$ cat src/rtl/ula_pkg.sv
// Shared opcodes, FSM state and iteration-mode types for the sequential ALU.
package ula_pkg;

  localparam logic [3:0] OP_ADD = 4'b0001;
  localparam logic [3:0] OP_SUB = 4'b0010;
  localparam logic [3:0] OP_MUL = 4'b0011;
  localparam logic [3:0] OP_AND = 4'b0100;
  localparam logic [3:0] OP_OR  = 4'b0101;
  localparam logic [3:0] OP_XOR = 4'b0110;
  localparam logic [3:0] OP_DIV = 4'b0111;

  typedef enum logic [1:0] {
    StIdle,
    StCalc,
    StDone
  } ula_state_e;

  typedef enum logic {
    ModeMul,
    ModeDiv
  } iter_mode_e;

endpackage

$ cat src/rtl/ula_iter_core.sv
// Iterative engine: shift-add multiply or restoring divide, one step per cycle for WIDTH cycles.
// res_o is the {acc, shift} value after the step taken this cycle, i.e. valid on the done edge.
module ula_iter_core
  import ula_pkg::*;
#(
  parameter int unsigned WIDTH = 4
) (
  input  logic               clk_i,
  input  logic               rst_i,
  input  logic               start_i,
  input  iter_mode_e         mode_i,
  input  logic [WIDTH-1:0]   a_i,
  input  logic [WIDTH-1:0]   b_i,
  output logic               busy_o,
  output logic               done_o,
  output logic [2*WIDTH-1:0] res_o
);

  localparam int unsigned CW = $clog2(WIDTH);

  iter_mode_e       mode_q;
  logic [WIDTH-1:0] acc_q, acc_d;
  logic [WIDTH-1:0] sh_q, sh_d;
  logic [WIDTH-1:0] opnd_q;
  logic [CW-1:0]    cnt_q;
  logic             busy_q;
  logic [WIDTH:0]   sum;
  logic [WIDTH:0]   rem_sh;
  logic             ge;

  always_comb begin
    sum    = {1'b0, acc_q} + {1'b0, opnd_q};
    rem_sh = {acc_q, sh_q[WIDTH-1]};
    ge     = (rem_sh >= {1'b0, opnd_q});
    acc_d  = acc_q;
    sh_d   = sh_q;
    if (mode_q == ModeMul) begin
      // Add multiplicand into the high half when the multiplier LSB is set, then shift right.
      if (sh_q[0]) begin
        acc_d = sum[WIDTH:1];
        sh_d  = {sum[0], sh_q[WIDTH-1:1]};
      end else begin
        acc_d = {1'b0, acc_q[WIDTH-1:1]};
        sh_d  = {acc_q[0], sh_q[WIDTH-1:1]};
      end
    end else begin
      acc_d = ge ? WIDTH'(rem_sh - {1'b0, opnd_q}) : rem_sh[WIDTH-1:0];
      sh_d  = {sh_q[WIDTH-2:0], ge};
    end
  end

  assign busy_o = busy_q;
  assign done_o = (cnt_q == CW'(WIDTH - 1));
  assign res_o  = {acc_d, sh_d};

  always_ff @(posedge clk_i or posedge rst_i) begin
    if (rst_i) begin
      mode_q <= ModeMul;
      acc_q  <= '0;
      sh_q   <= '0;
      opnd_q <= '0;
      cnt_q  <= '0;
      busy_q <= 1'b0;
    end else if (start_i) begin
      mode_q <= mode_i;
      acc_q  <= '0;
      sh_q   <= a_i;
      opnd_q <= b_i;
      cnt_q  <= '0;
      busy_q <= 1'b1;
    end else if (busy_q) begin
      acc_q <= acc_d;
      sh_q  <= sh_d;
      cnt_q <= cnt_q + 1'b1;
      if (done_o) busy_q <= 1'b0;
    end
  end

endmodule

$ cat src/rtl/ula_seq_param.sv
// Handshaked sequential ALU: 1-cycle logic/add/sub, iterative mul/div via ula_iter_core.
// Optional macro ULA_SIGNED_EN: two's-complement mul/div with one extra sign-fix cycle.
module ula_seq_param
  import ula_pkg::*;
#(
  parameter int unsigned WIDTH = 4,
  parameter int unsigned OP_W  = 4
) (
  input  logic               clk,
  input  logic               rst,
  input  logic               in_valid,
  output logic               in_ready,
  input  logic [WIDTH-1:0]   a,
  input  logic [WIDTH-1:0]   b,
  input  logic [OP_W-1:0]    op,
  output logic               out_valid,
  input  logic               out_ready,
  output logic [2*WIDTH-1:0] out_ula,
  output logic               sinal,
  output logic               zero,
  output logic               err
);

  localparam int unsigned RW = 2 * WIDTH;

  ula_state_e       state_q;
  logic [RW-1:0]    out_ula_q;
  logic             sinal_q, zero_q, err_q;

  logic             accept, is_iter, b_zero;
  logic [WIDTH:0]   sum;
  logic [WIDTH-1:0] diff;
  logic [RW-1:0]    alu_res;
  logic             alu_sinal, alu_err;
  logic [WIDTH-1:0] core_a, core_b;
  iter_mode_e       core_mode;
  logic             core_busy, core_done;
  logic [RW-1:0]    core_res;

  assign in_ready  = (state_q == StIdle) & ~rst;
  assign accept    = in_valid & in_ready;
  assign b_zero    = (b == '0);
  assign is_iter   = (op == OP_MUL) | ((op == OP_DIV) & ~b_zero);
  assign core_mode = (op == OP_DIV) ? ModeDiv : ModeMul;

  assign out_valid = (state_q == StDone);
  assign out_ula   = out_ula_q;
  assign sinal     = sinal_q;
  assign zero      = zero_q;
  assign err       = err_q;

  always_comb begin
    sum       = {1'b0, a} + {1'b0, b};
    diff      = a - b;
    alu_res   = '0;
    alu_sinal = 1'b0;
    alu_err   = 1'b0;
    case (op)
      OP_ADD: alu_res = RW'(sum);
      OP_SUB: begin
        alu_res = RW'(diff);
`ifdef ULA_SIGNED_EN
        alu_sinal = ($signed(a) < $signed(b));
`else
        alu_sinal = (a < b);
`endif
      end
      OP_AND: alu_res = RW'(a & b);
      OP_OR:  alu_res = RW'(a | b);
      OP_XOR: alu_res = RW'(a ^ b);
      // Only reached as a single-cycle op when the divisor is zero.
      OP_DIV: begin
        alu_res = {a, {WIDTH{1'b1}}};
        alu_err = 1'b1;
      end
      OP_MUL:  alu_res = '0;
      default: alu_err = 1'b1;
    endcase
  end

`ifdef ULA_SIGNED_EN
  logic             a_neg, b_neg;
  logic             fix_q, div_q, qneg_q, rneg_q;
  logic [RW-1:0]    mag_q, fix_res;
  logic [WIDTH-1:0] quot, rem;
  logic             fix_sinal;

  assign a_neg  = a[WIDTH-1];
  assign b_neg  = b[WIDTH-1];
  assign core_a = a_neg ? -a : a;
  assign core_b = b_neg ? -b : b;

  always_comb begin
    quot    = qneg_q ? -mag_q[WIDTH-1:0] : mag_q[WIDTH-1:0];
    rem     = rneg_q ? -mag_q[RW-1:WIDTH] : mag_q[RW-1:WIDTH];
    fix_res = div_q ? {rem, quot} : (qneg_q ? -mag_q : mag_q);
    // For div the sign reported is that of the quotient.
    fix_sinal = div_q ? fix_res[WIDTH-1] : fix_res[RW-1];
  end
`else
  assign core_a = a;
  assign core_b = b;
`endif

  ula_iter_core #(
    .WIDTH(WIDTH)
  ) u_core (
    .clk_i  (clk),
    .rst_i  (rst),
    .start_i(accept & is_iter),
    .mode_i (core_mode),
    .a_i    (core_a),
    .b_i    (core_b),
    .busy_o (core_busy),
    .done_o (core_done),
    .res_o  (core_res)
  );

  always_ff @(posedge clk or posedge rst) begin
    if (rst) begin
      state_q   <= StIdle;
      out_ula_q <= '0;
      sinal_q   <= 1'b0;
      zero_q    <= 1'b0;
      err_q     <= 1'b0;
`ifdef ULA_SIGNED_EN
      fix_q     <= 1'b0;
      div_q     <= 1'b0;
      qneg_q    <= 1'b0;
      rneg_q    <= 1'b0;
      mag_q     <= '0;
`endif
    end else begin
      case (state_q)
        StIdle: begin
          if (accept) begin
            if (is_iter) begin
              state_q <= StCalc;
`ifdef ULA_SIGNED_EN
              fix_q   <= 1'b0;
              div_q   <= (op == OP_DIV);
              qneg_q  <= a_neg ^ b_neg;
              rneg_q  <= a_neg;
`endif
            end else begin
              state_q   <= StDone;
              out_ula_q <= alu_res;
              sinal_q   <= alu_sinal;
              zero_q    <= (alu_res == '0);
              err_q     <= alu_err;
            end
          end
        end
        StCalc: begin
`ifdef ULA_SIGNED_EN
          if (fix_q) begin
            state_q   <= StDone;
            fix_q     <= 1'b0;
            out_ula_q <= fix_res;
            sinal_q   <= fix_sinal;
            zero_q    <= (fix_res == '0);
            err_q     <= 1'b0;
          end else if (core_busy && core_done) begin
            mag_q <= core_res;
            fix_q <= 1'b1;
          end
`else
          if (core_busy && core_done) begin
            state_q   <= StDone;
            out_ula_q <= core_res;
            sinal_q   <= 1'b0;
            zero_q    <= (core_res == '0);
            err_q     <= 1'b0;
          end
`endif
        end
        StDone: begin
          if (out_ready) state_q <= StIdle;
        end
        default: state_q <= StIdle;
      endcase
    end
  end

endmodule

$ cat config.mk
export PLATFORM = ihp-sg13g2
export DESIGN_NAME = ula_seq_param
export DESIGN_NICKNAME = d
export VERILOG_FILES = /design/src/rtl/ula_pkg.sv /design/src/rtl/ula_iter_core.sv /design/src/rtl/ula_seq_param.sv
export SDC_FILE = /design/constraint.sdc
export NUM_CORES = 1
export LEC_CHECK = 0
export ABC_AREA = 1
export BUFFER_PORTS_ARGS = -buffer_cell sg13g2_buf_1
export CAP_MARGIN = 20
export CELL_PAD_IN_SITES_DETAIL_PLACEMENT = 0
export CELL_PAD_IN_SITES_GLOBAL_PLACEMENT = 1
export CORE_ASPECT_RATIO = 1.1
export CORE_UTILIZATION = 45
export CTS_CLUSTER_DIAMETER = 120
export DETAILED_ROUTE_END_ITERATION = 8
export PLACE_DENSITY = 0.92
export SYNTH_ARGS = -nofsm -noshare
export SYNTH_HDL_FRONTEND = slang
export SYNTH_SLANG_ARGS = --single-unit
export TNS_END_PERCENT = 10
$ cat constraint.sdc
create_clock -name clk -period 2.13 [get_ports clk]
set_input_delay 0.1065 -clock clk [delete_from_list [all_inputs] [get_ports clk]]
set_output_delay 0.1065 -clock clk [all_outputs]
set_load 0.02 [all_outputs]
==> results of run 1 <==
[layout make-up]
type                       instances  area [µm²]
timing repair buffer              38       275.8
inverter                          42       237.7
sequential                        29        1421
fill                             514        4061
clock inverter                     3       16.33
clock buffer                       9       130.6
multi-input combinational        242        2159
[flip-flops by register name (all words and copies together) (netlist names), 2 cells and up]
register       flops
out_ula            8
state_q            2
u_core.acc_q       4
u_core.cnt_q       2
u_core.opnd_q      4
u_core.sh_q        4
[cells in the final DEF, fill, tap and decap left out, drive strengths merged, types with 9 or more instances in the layout]
cell type  synthesis  routed
dfrbpq            29      29
xnor2              9       9
nand2             74      74
nor2b             13      13
inv               42      45
o21ai             36      36
nor2              38      38
a21oi             17      17
buf                6      47
nor3               9       9
nand3             20      20
[worst paths after layout]
path	from	end	slack, ns
max reg2reg	state_q[0]$_DFFE_PP0P_	sinal$_DFFE_PP0P_	0.63
min	out_ready	state_q[1]$_DFFE_PP0P_	0.10
max	state_q[0]$_DFFE_PP0P_	sinal$_DFFE_PP0P_	0.63
max in group asynchronous	rst	u_core.opnd_q[2]$_DFFE_PP0P_	1.52
min reg2reg	out_ula[5]$_DFFE_PP0P_	out_ula[5]$_DFFE_PP0P_	0.29
min in group asynchronous	rst	sinal$_DFFE_PP0P_	0.30
[routing by layer]
metal,vias to the layer above,track usage
Metal3,42,0.1018
Metal1,1141,-
Metal4,0,0
Metal5,-,0
Metal2,975,0.1910
[cell families (layout without fill, tap and decap cells)]
family,Yosys count,count (layout),share of synthesized area
and+or+nand+nor,168,168,0.3579
AOI/OAI and AO/OA,63,63,0.1573
buffers and inverters,48,92,0.07588
DFF,29,29,0.3668
xor gates and xnor gates,10,10,0.03747
muxes,1,1,0.004684
[where the power goes]
part           internal (mW)  switching [mW]
combinational          0.377           0.611
sequential              1.04           0.128
clock                  0.158           0.138
total                   1.57           0.877
[metrics by stage]
step | setup slack, ns | util | total power, mW | cell area, µm² | hold WS, ns
after floorplan | 0.8998 | - | 1.907 | 3874 | 0.2059
after global placement | 0.6746 | 0.4931 | 2.139 | 4093 | 0.2808
after detailed placement | 0.6750 | 0.4931 | 2.158 | 4093 | 0.2869
after CTS | 0.6532 | 0.5108 | 2.457 | 4240 | 0.09722
after global routing | 0.4858 | 0.5108 | 2.639 | 4240 | 0.09271
final | 0.6277 | 0.5108 | 2.449 | 4240 | 0.1040
[Yosys cell counts, drive strengths merged]
library cell	n	area [µm²]
a21o	3	38.10
nand3	20	181.4
a22oi	6	65.09
inv	42	237.7
buf	6	56.25
xor2	1	14.52
o21ai	36	326.6
dfrbpq	29	1421
nand2	74	551.6
nand4	3	32.66
mux2	1	18.14
nor2b	13	128.8
or2	1	9.072
a21oi	17	165.1
nor2	38	301.2
xnor2	9	130.6
nor4	2	21.77
a221oi	1	14.52
and2	1	9.072
nor3	9	81.65
nand2b	7	68.95
[worst max-delay path: cells and delay by family (launching register included)]
family / cells / cell delay [ns]
AOI/OAI and AO/OA: 2 / 0.20
and+or+nand+nor: 4 / 0.75
DFF: 1 / 0.24
buffers and inverters: 1 / 0.19
==> run summary, run 1 <==
The run finished with clean final reports. The synthesis-to-finish area growth was 9.461%; the count of input and output buffers was 28. Max-cap violations in this run came to 0. The number of max-fanout violations in the final report came out at 0. The worst min-delay path category is input pin to flop.

Clock tree root buffer cell: buf_4. The worst setup path is launched from a flop. The tools report the number of global-route vias before repair as 2183. Counting stages on the worst path, the most repeated cell is nand3_1. In this run the power density over the cells is 577.7 nW/µm². The analysis attributes to cell leakage a power of 267.0 nW. Total count of hold-check failures in the final report: 0. After detailed routing, the Metal3 layer carries 3419 µm of wire. In the final timing run, aggregate negative setup slack is 0 ns. After floorplanning, the core was sized to cover 8301 µm². The run gives 335 as the number of nets produced by synthesis. The number of antenna violations at the first check in global routing was 0; the number of sinks on the clock net was 29. After detailed routing, the total wire length is 7958 µm. Horizontal extent of the die: 123.5 µm. Buffers inserted during clock tree synthesis total 9.

For the headroom to the max-slew limit, the log shows 0.8637. The run gives 2158 as the routed via count. The logs give 9 for the largest net degree at the start of global routing and 16340 µm² for the die outline area. After detailed routing, the wire length on Metal2 is 4382 µm. In the routed layout, each cell is associated on average with a via count of 5.945. The worst-path maximum fanout is 8.

STA classifies the critical path endpoint as a flop. Measured along the y axis, the die boundary spans 132.3 µm. Counting distinct cell types in the post-synthesis netlist gives 29. The tools report the number of tap instances as 0. The fraction of final layout cells with drive strength greater than 1 was 0.08540. The register bit total from synthesis is 29, and the number of buffers inserted to repair setup after CTS is 0. The clock tree synthesis step divided the H-tree into 3 levels. The run gives 2 as the maximum buffer depth of the clock tree.

Counting instances, the worst hold path has a depth of 3. The smallest clock period supported by the final layout is computed as 1.502 ns. Synthesis produced a netlist whose cell count is 319.

The run gives 6411 µm as the total half-perimeter wirelength after legalization and detailed placement. The clock reaches the later pin of the worst-skew pair after 0.22 ns. Sequential share of the synthesized area: 0.3668.

The overall track demand over capacity in global routing was 0.07020. The first routing iteration left 143 violations. For the final setup skew, the log shows 0.004484 ns. The top layer used by detailed routing is Metal4. After floorplanning, the core was divided into 25 placement rows. The setup path with the least slack is of type flop to flop.

The total Metal4 wirelength after detailed routing is 157 µm, and the number of instances in the placed design is 351. The final layout contains 378 nets. For the final count of pins violating max slew, the log shows 0. The number of detailed-routing iterations run before antenna repair was 4; the routability-driven placement congestion ratio was 0.5141. At the pin with the least slew margin, the transition time is 0.3418 ns. For this run the aggregate overflow at the end of global routing stands at 0.

The DRC violation count after routing came out at 0. For the worst setup path, the data required time is 2.22 ns. The number of hold buffers added after CTS was 0.

After clock tree synthesis, the clock-pin slew on the worst setup and hold paths is 0.04 ns. The post-layout instance count excluding filler cells came out at 363. The depth of the most critical reg-to-reg path is 7, and the maximum vdd drop is 6.584 mV. For this design the top-level I/O count stands at 29. A synthesized cell averages 12.14 µm². The run gives 1 as the count of yosys warnings during synthesis. The tools report the arrival time of the worst setup path as 1.59 ns. Starting density of the core: 0.4667. TritonCTS built the clock tree. Traced cell by cell, the critical path runs through nor3_1 > nand2_1 > a22oi_1 > nand3_1 > inv_2 > nand3_1 > o21ai_1. The maximum single-stage delay on the critical path was 0.32 ns; the final cycle utilization of the critical path was 0.7053.

The average detailed-routed wire length per instance came out at 21.92 µm. Setup repair after global routing left no endpoint under its margin. The count of nets left with antenna violations once routing finished came out at 0.

Static timing analysis puts the maximum clock frequency at 665.7 MHz. The count of instances resized after the clock tree is built came out at 0. For the antenna cell count, the log shows 0. The worst-path cell with the longest stage delay is nand3_1. The total of endpoints with negative setup slack in the final report was 0. The mapped netlist covers 3874 µm². The first global-routing pass estimated 13170 µm of wire.
(Power assumes the default switching activity.)
==> run 2, diff against run 1 <==
Settings changed: ABC_AREA 1 to 0, PLACE_DENSITY 0.92 to 0.9.
Clock period 2.13 ns to 1.5 ns, I/O delays scaled along.
==> run summary, run 2 <==
The worst hold slack across all endpoints is 0.04095 ns (-0.06305 ns), and the number of detailed-routing iterations run before antenna repair is 4 (unchanged). For the combinational share of power, the log shows 0.365 (-0.038). STA classifies the critical path endpoint as a flop. The fraction of final layout cells with drive strength greater than 1 was 0.05946 (-0.02594). TritonCTS built the clock tree. Setup repair after global routing could not meet its margin everywhere. The leakage power summed over all cells is 289.1 nW (+8.3%), and the hold-fix buffer count after cts is 0 (unchanged). In the post-synthesis netlist, the biggest area contributors are dfrbpq_1 (34%), o21ai_1 (9.1%), nand2_1 (6.1%). The critical path goes through buf_2 > a22oi_1 > o21ai_1 > o21ai_1 > mux2_1 > xnor2_1 > a22oi_1 > a22oi_1 > o21ai_1. The number of global-route vias before repair came out at 2281 (+4.5%). The total Metal4 wirelength after detailed routing was 272 µm (+73%); the pin slew with the least headroom to its limit was 0.3050 ns (-0.03679 ns). The tools report the startpoint of the most critical hold path as out_ready. The global route total overflow was 0 (unchanged); the worst-path maximum fanout was 7 (-1). Total count of hold-check failures in the final report: 0 (unchanged).

The fraction of synthesized cell area taken by the top area cell type is 0.3405 (-0.02630). The leading cell type in the layout, fill and taps excluded was buf_1. The run gives 0 ns (unchanged) as the post-route setup TNS. The slowest stage of the critical path is the mux2_1 cell. The critical path starts at u_core.opnd_q[0]$_DFFE_PP0P_. The switching portion of total power works out to 0.3297 (-0.02816). Post-detailed-route count of antenna-violating nets: 0 (unchanged). Buffers plus inverters on the worst setup path: 1 (unchanged).

The minimum period implied by the final worst setup slack is 1.406 ns (-0.09614 ns). The number of antenna violations at the first check in global routing is 0 (unchanged), and the mean number of vias per cell is 6.370 (+7.2%). The proportion of power drawn by the clock network was 0.133 (+0.012). The sequential fraction of design power came out at 0.502 (+0.026). The most frequent cell after synthesis was o21ai_1. For the overall track demand over capacity in global routing, the log shows 0.07089 (+0.0006867). For the gate count after technology mapping, the log shows 311 (-2.5%). The synthesized area divided by synthesized cell count is 13.42 µm² (+10%). The arrival time of the worst setup path is 1.50 ns (-0.09 ns). In the synthesized netlist the dominant register cell turns out to be dfrbpq_1. The run gives 0.005604 ns (+0.001121 ns) as the final setup skew.

The logs give 0 (unchanged) for the antenna cell count and 0 (unchanged) for the number of violations of the max-capacitance limit. The register bit total from synthesis works out to 29 (unchanged). The tools report the sequential share of the synthesized area as 0.3405 (-0.02630). The clock slew at the register clock pins of the worst setup and hold paths works out to 0.04 ns (about the same). The headroom to the max-slew limit is 0.8783 (+0.01467), and the maximum single-stage delay on the critical path is 0.21 ns (-0.11 ns). The run finished with clean final reports.

The data required time of the critical path was 1.59 ns (-0.63 ns). The total wire length came out at 8395 µm (+5.5%). The wire length on Metal3 was 3618 µm (+5.8%). The floorplan core area was 8963 µm² (+8.0%). The logs give 0.22 ns (about the same) for the insertion delay of the later-clocked pin in the worst-skew pair and 3.143 mW (+28%) for the total power.

The run gives 13690 µm (+4.0%) as the wire length of the first global-routing pass. The run gives 4173 µm² (+7.7%) as the cell area after technology mapping. For the cell internal power dissipation, the log shows 2.107 mW (+34%). The worst min-delay path category was input pin to flop. The synthesis-to-finish area growth is 9.826%, and the routed via count is 2357 (+9.2%). The floorplan die height was 136 µm (+2.8%). The average detailed-routed wire length per instance came out at 22.69 µm (+3.5%). The number of placed I/O pins is 29 (unchanged). The total of endpoints with negative setup slack in the final report was 0 (unchanged). The largest net degree at the start of global routing is 9 (unchanged), and the count of input and output buffers is 28 (unchanged).

The tools report the number of max-fanout violations in the final report as 0 (unchanged). The critical path in this run is classified as flop to flop. The tools report the number of tap instances as 0 (unchanged). The number of placement rows came out at 26 (+4.0%). The maximum vdd drop is 4.419 mV (-33%). The total half-perimeter wirelength after legalization and detailed placement came out at 6640 µm (+3.6%). The number of design-rule violations left by the first detailed-router iteration was 165 (+15%); the power density over the cells was 685.9 nW/µm² (+19%). Of all cell types, the one taking the most synthesized area is dfrbpq_1. The startpoint class of the critical path is a flop.

In the layout the commonest cells are buf_1 (63), o21ai_1 (42), nand2_1 (35). The tools report the DRC violation count after routing as 0 (unchanged). For the switching power summed over all nets, the log shows 1.036 mW (+18%).

Routed length on Metal2: 4504 µm (+2.8%). By count the netlist is led by o21ai_1 (42), nand2_1 (35), dfrbpq_1 (29). The number of H-tree levels was 3 (unchanged); the routability-driven placement congestion ratio was 0.5028 (-2.2%).

Launch point of the worst reg-to-reg path: u_core.opnd_q[0]$_DFFE_PP0P_. The final cycle utilization of the critical path works out to 0.9374 (+0.2321). The highest attainable clock frequency is 711.2 MHz (+6.8%). The horizontal extent of the die was 126.8 µm (+2.7%). For the maximum buffer depth of the clock tree, the log shows 2 (unchanged). The logs give 29 (unchanged) for the number of sinks on the clock net and 385 (+1.9%) for the count of nets after finishing. Among cell families on the critical path, the largest total delay comes from compound AO/OA/AOI/OAI gates. The count of yosys warnings during synthesis was 1 (unchanged). The number of nets produced by synthesis is 327 (-2.4%), and the number of flip-flops in the largest register is 8 (unchanged). Number of CTS-inserted buffers: 9 (unchanged). The number of unique standard cell types used by synthesis was 34 (+17%).

The run gives 17250 µm² (+5.6%) as the die outline area. The final count of pins violating max slew was 0 (unchanged). In this run the clock root is driven by a buf_4.

The starting density of the core is 0.4656 (-0.001080).
==> run 2: cell types whose count changed after synthesis, sizes merged, moves of 5 or more <==
cell	delta
inv	-27
buf	+13
nand3	-12
nand2	-39
nor2	-14
xor2	+5
a221oi	+5
a21oi	+5
o21ai	+6
and2	+5
nand2b	+8
a21o	+5
a22oi	+5
==> run 2: worst min-delay path, stage by stage <==
cell and delay, ns:
buf_1 0.05, nand2b_1 0.06, nand2_1 0.04
==> run 2: path summary, 6_finish.rpt <==
kind,end,slack (ns),cells past startpoint
max in group asynchronous,u_core.opnd_q[0]$_DFFE_PP0P_,0.87,4
min reg2reg,out_ula[4]$_DFFE_PP0P_,0.28,2
min,state_q[1]$_DFFE_PP0P_,0.04,3
min in group asynchronous,err$_DFFE_PP0P_,0.24,2
max,out_ula[6]$_DFFE_PP0P_,0.09,9
max reg2reg,out_ula[6]$_DFFE_PP0P_,0.09,9
==> run 2: logic make-up (layout without fill, tap and decap cells) <==
group,count (synthesis),in the layout,share of synthesized area
muxes,5,5,0.02218
DFF,29,29,0.3405
xor gates and xnor gates,18,18,0.06261
and+or+nand+nor,136,136,0.2848
AOI/OAI and AO/OA,89,89,0.2143
buffers and inverters,34,93,0.07566
==> run 2: metal layers <==
layer,vias to the layer above,GRT usage,share of wire
Metal5,-,0,0
Metal4,0,0,0.032
Metal3,63,0.1058,0.43
Metal2,1071,0.1884,0.54
Metal1,1223,-,-
==> run 2: through the flow <==
step	instance area (µm²)	setup WS [ns]	util	std cells
final	4583	0.09386	0.5113	370
after global routing	4583	-0.01083	0.5113	370
after CTS	4545	0.05739	0.5071	366
after detailed placement	4398	0.07678	0.4907	354
after global placement	4398	0.09891	0.4907	354
after floorplan	4173	0.2234	-	311
==> run 2: timing repair <==
item	4_1_cts	5_1_grt
resized for setup	0	5
endpoints found under the setup margin	0	9
setup buffers	0	4
==> run 2: power by group through the flow <==
| stage | registers, mW | clock network [mW] | logic (mW) |
|---|---|---|---|
| 5_1_grt | 1.61 | 0.475 | 1.28 |
| 2_1_floorplan | 1.55 | 0 | 0.902 |
| 3_5_place_dp | 1.58 | 0 | 1.10 |
| 6_report | 1.58 | 0.417 | 1.15 |
| 4_1_cts | 1.57 | 0.430 | 1.11 |
| 3_3_place_gp | 1.58 | 0 | 1.08 |
==> run 2: final cells by class <==
type	instances	area, µm²
repair buffers	66	484.4
clock inverters	3	16.33
multi-input cells	248	2437
clock buffers	9	130.6
fillers	550	4380
flip-flops and latches	29	1426
inverters	15	88.91
==> run 3, diff against run 2 <==
Settings changed: ABC_AREA 0 to 1, PLACE_DENSITY 0.9 to 0.92, TNS_END_PERCENT 10 to default.
Clock period 1.5 ns to 1.7 ns, I/O delays scaled along.
==> run summary, run 3 (synthesized netlist as in run 1, its figures left out) <==
The run finished with clean final reports. The final count of pins violating max slew is 0 (unchanged), and the post-detailed-route count of antenna-violating nets is 0 (unchanged). The logs give 2125 (-6.8%) for the number of global-route vias before repair and 263.8 nW (-8.7%) for the leakage power summed over all cells. The minimum period implied by the final worst setup slack was 1.487 ns (+0.08108 ns). The starting density of the core came out at 0.4667 (+0.001080). The headroom to the max-slew limit was 0.8696 (-0.008781); the number of H-tree levels was 3 (unchanged). The worst setup path is of the flop to flop kind. Number of CTS-inserted buffers: 9 (unchanged). The count of instances resized after the clock tree is built came out at 0 (unchanged). The count of input and output buffers came out at 28 (unchanged). The data required time of the critical path is 1.78 ns (+0.19 ns). The average detailed-routed wire length per instance is 21.95 µm (-3.3%), and the number of design-rule violations left by the first detailed-router iteration is 165 (unchanged).

The logs give 7968 µm (-5.1%) for the total wire length and 363 (-1.9%) for the post-layout instance count excluding filler cells. The tools report the wire length of the first global-routing pass as 12660 µm (-7.5%). The total Metal4 wirelength after detailed routing was 466 µm (+71%).

Number of antenna violations at the first check in global routing: 0 (unchanged). The logs give 6560 µm (-1.2%) for the total half-perimeter wirelength after legalization and detailed placement and 3327 µm (-8.0%) for the wire length on Metal3. The final cycle utilization of the critical path works out to 0.8748 (-0.06259). Cell family with the largest share of critical-path delay: simple AND/OR/NAND/NOR gates.

Clock tree synthesis selected as its root buffer the cell buf_4. The number of instances in the placed design was 351 (-0.85%). The number of placed I/O pins was 29 (unchanged).

Setup repair after global routing left no endpoint under its margin. The horizontal extent of the die was 123.5 µm (-2.6%). The buffers plus inverters on the worst setup path works out to 1 (unchanged).

STA classifies the critical path startpoint as a flop. The total of fill cells in the finished design is 528 (-4.0%). The logs give 0 (unchanged) for the global route total overflow and 1.57 ns (+0.07 ns) for the arrival time of the worst setup path. For the routed via count, the log shows 2175 (-7.7%).

The routed length on Metal2 came out at 4174 µm (-7.3%). The worst min-delay path category was input pin to flop. The tools report the number of max-fanout violations in the final report as 0 (unchanged). The number of violations of the max-capacitance limit was 0 (unchanged).

The total of endpoints with negative setup slack in the final report is 0 (unchanged), and the final setup skew is 0.006521 ns (+0.0009169 ns). The leading cell type in the layout, fill and taps excluded was nand2_1. The total count of hold-check failures in the final report is 0 (unchanged), and the number of buffers inserted to repair setup after CTS is 0 (unchanged).

Maximum buffer depth of the clock tree: 2 (unchanged). Power density over the cells: 721.8 nW/µm² (+5.2%). The die outline area was 16340 µm² (-5.3%). For the DRC violation count after routing, the log shows 0 (unchanged).

In the layout the commonest cells are nand2_1 (70), inv_1 (40), buf_1 (38). On the critical path, the stage with the largest delay is an instance of nand3_1. Count of nets after finishing: 378 (-1.8%).

The largest net degree at the start of global routing is 9 (unchanged), and the number of detailed-routing iterations run before antenna repair is 4 (unchanged). Pin slew with the least headroom to its limit: 0.3271 ns (+0.02202 ns). The overall track demand over capacity in global routing was 0.06890 (-0.001987).

The critical path goes through nor3_1 > nand2_1 > a22oi_1 > nand3_1 > inv_2 > nand3_1 > o21ai_1. The number of tap instances was 0 (unchanged). The hold-fix buffer count after cts came out at 0 (unchanged). The logs give 9.570 mV (+120%) for the maximum vdd drop and 0.5239 (+4.2%) for the routability-driven placement congestion ratio. Post-route setup TNS: 0 ns (unchanged). The insertion delay of the later-clocked pin in the worst-skew pair is 0.22 ns (about the same), and the floorplan die height is 132.3 µm (-2.7%).

The floorplan core area came out at 8301 µm² (-7.4%). The number of flip-flops in the largest register is 8 (unchanged), and the area taken by flip-flops and latches is 1421 µm² (-0.38%). For the multi-input logic area, the log shows 2159 µm² (-11%).

The cell repeated most along the worst path is nand3_1. The run gives 25 (-3.8%) as the number of placement rows. The worst setup path is captured at a flop. Fraction of final layout cells with drive strength greater than 1: 0.08540 (+0.02594). The clock slew at the register clock pins of the worst setup and hold paths was 0.04 ns (about the same); the antenna cell count was 0 (unchanged).

The mean number of vias per cell was 5.992 (-5.9%). TritonCTS built the clock tree. Relative to the synthesized area, the layout overhead comes to 9.461%. The worst-path maximum fanout is 8 (+1), and the number of sinks on the clock net is 29 (unchanged). The highest attainable clock frequency was 672.4 MHz (-5.5%); the maximum single-stage delay on the critical path was 0.31 ns (+0.10 ns).
run 3: cell count changes in the layout (fill, tap and decap cells not counted), sizes merged, moves of 5 or more:
cell	delta
nand3	+12
a21oi	-5
a221oi	-5
inv	+27
nand2b	-8
o21ai	-6
buf	-28
and2	-5
nand2	+39
a22oi	-5
a21o	-5
nor2	+14
xor2	-5
run 3: report_power, final:
group / switching [mW] / total, mW / internal [mW]
registers: 0.165 / 1.46 / 1.30
logic: 0.763 / 1.23 / 0.469
clock network: 0.165 / 0.363 / 0.198
run 3: worst paths after layout:
| kind | endpoint | startpoint | depth (start not counted) | slack [ns] |
|---|---|---|---|---|
| setup / recovery | out_ula[1]$_DFFE_PP0P_ | state_q[0]$_DFFE_PP0P_ | 7 | 0.21 |
| hold / removal | state_q[1]$_DFFE_PP0P_ | out_ready | 3 | 0.06 |
| setup reg to reg | out_ula[1]$_DFFE_PP0P_ | state_q[0]$_DFFE_PP0P_ | 7 | 0.21 |
| hold reg to reg | out_ula[6]$_DFFE_PP0P_ | out_ula[6]$_DFFE_PP0P_ | 2 | 0.29 |
| max in group asynchronous | out_ula[7]$_DFFE_PP0P_ | rst | 3 | 1.13 |
| min in group asynchronous | state_q[0]$_DFFE_PP0P_ | rst | 2 | 0.26 |
run 3: through the flow:
step	total power, mW	hold slack, ns	area, µm²	util	worst slack (ns)
2_1_floorplan	2.389	0.1844	3874	-	0.4698
3_3_place_gp	2.676	0.2790	4093	0.4931	0.2568
3_5_place_dp	2.708	0.2801	4093	0.4931	0.2415
4_1_cts	3.077	0.06007	4240	0.5108	0.2218
5_1_grt	3.288	0.07062	4240	0.5108	0.08385
6_report	3.060	0.06338	4240	0.5108	0.2128
run 3: worst register-to-register path, stage by stage, from the launching register on:
cell and delay, ns:
dfrbpq_1 0.24, nor3_1 0.18, nand2_1 0.12, a22oi_1 0.10, nand3_1 0.31, inv_2 0.18, nand3_1 0.16, o21ai_1 0.07
run 3: layout make-up:
class,count,area share
Clock buffer,9,0.03081
Sequential cell,29,0.3350
Timing Repair Buffer,38,0.06504
Clock inverter,3,0.003851
Multi-Input combinational cell,242,0.5092
Inverter,42,0.05605
run 3: metal layers:
layer   vias up  track usage  part of all wire
Metal1     1143            -                 -
Metal2      966       0.1855              0.52
Metal3       66      0.09968              0.42
Metal4        0     0.002315             0.058
Metal5        -            0                 0
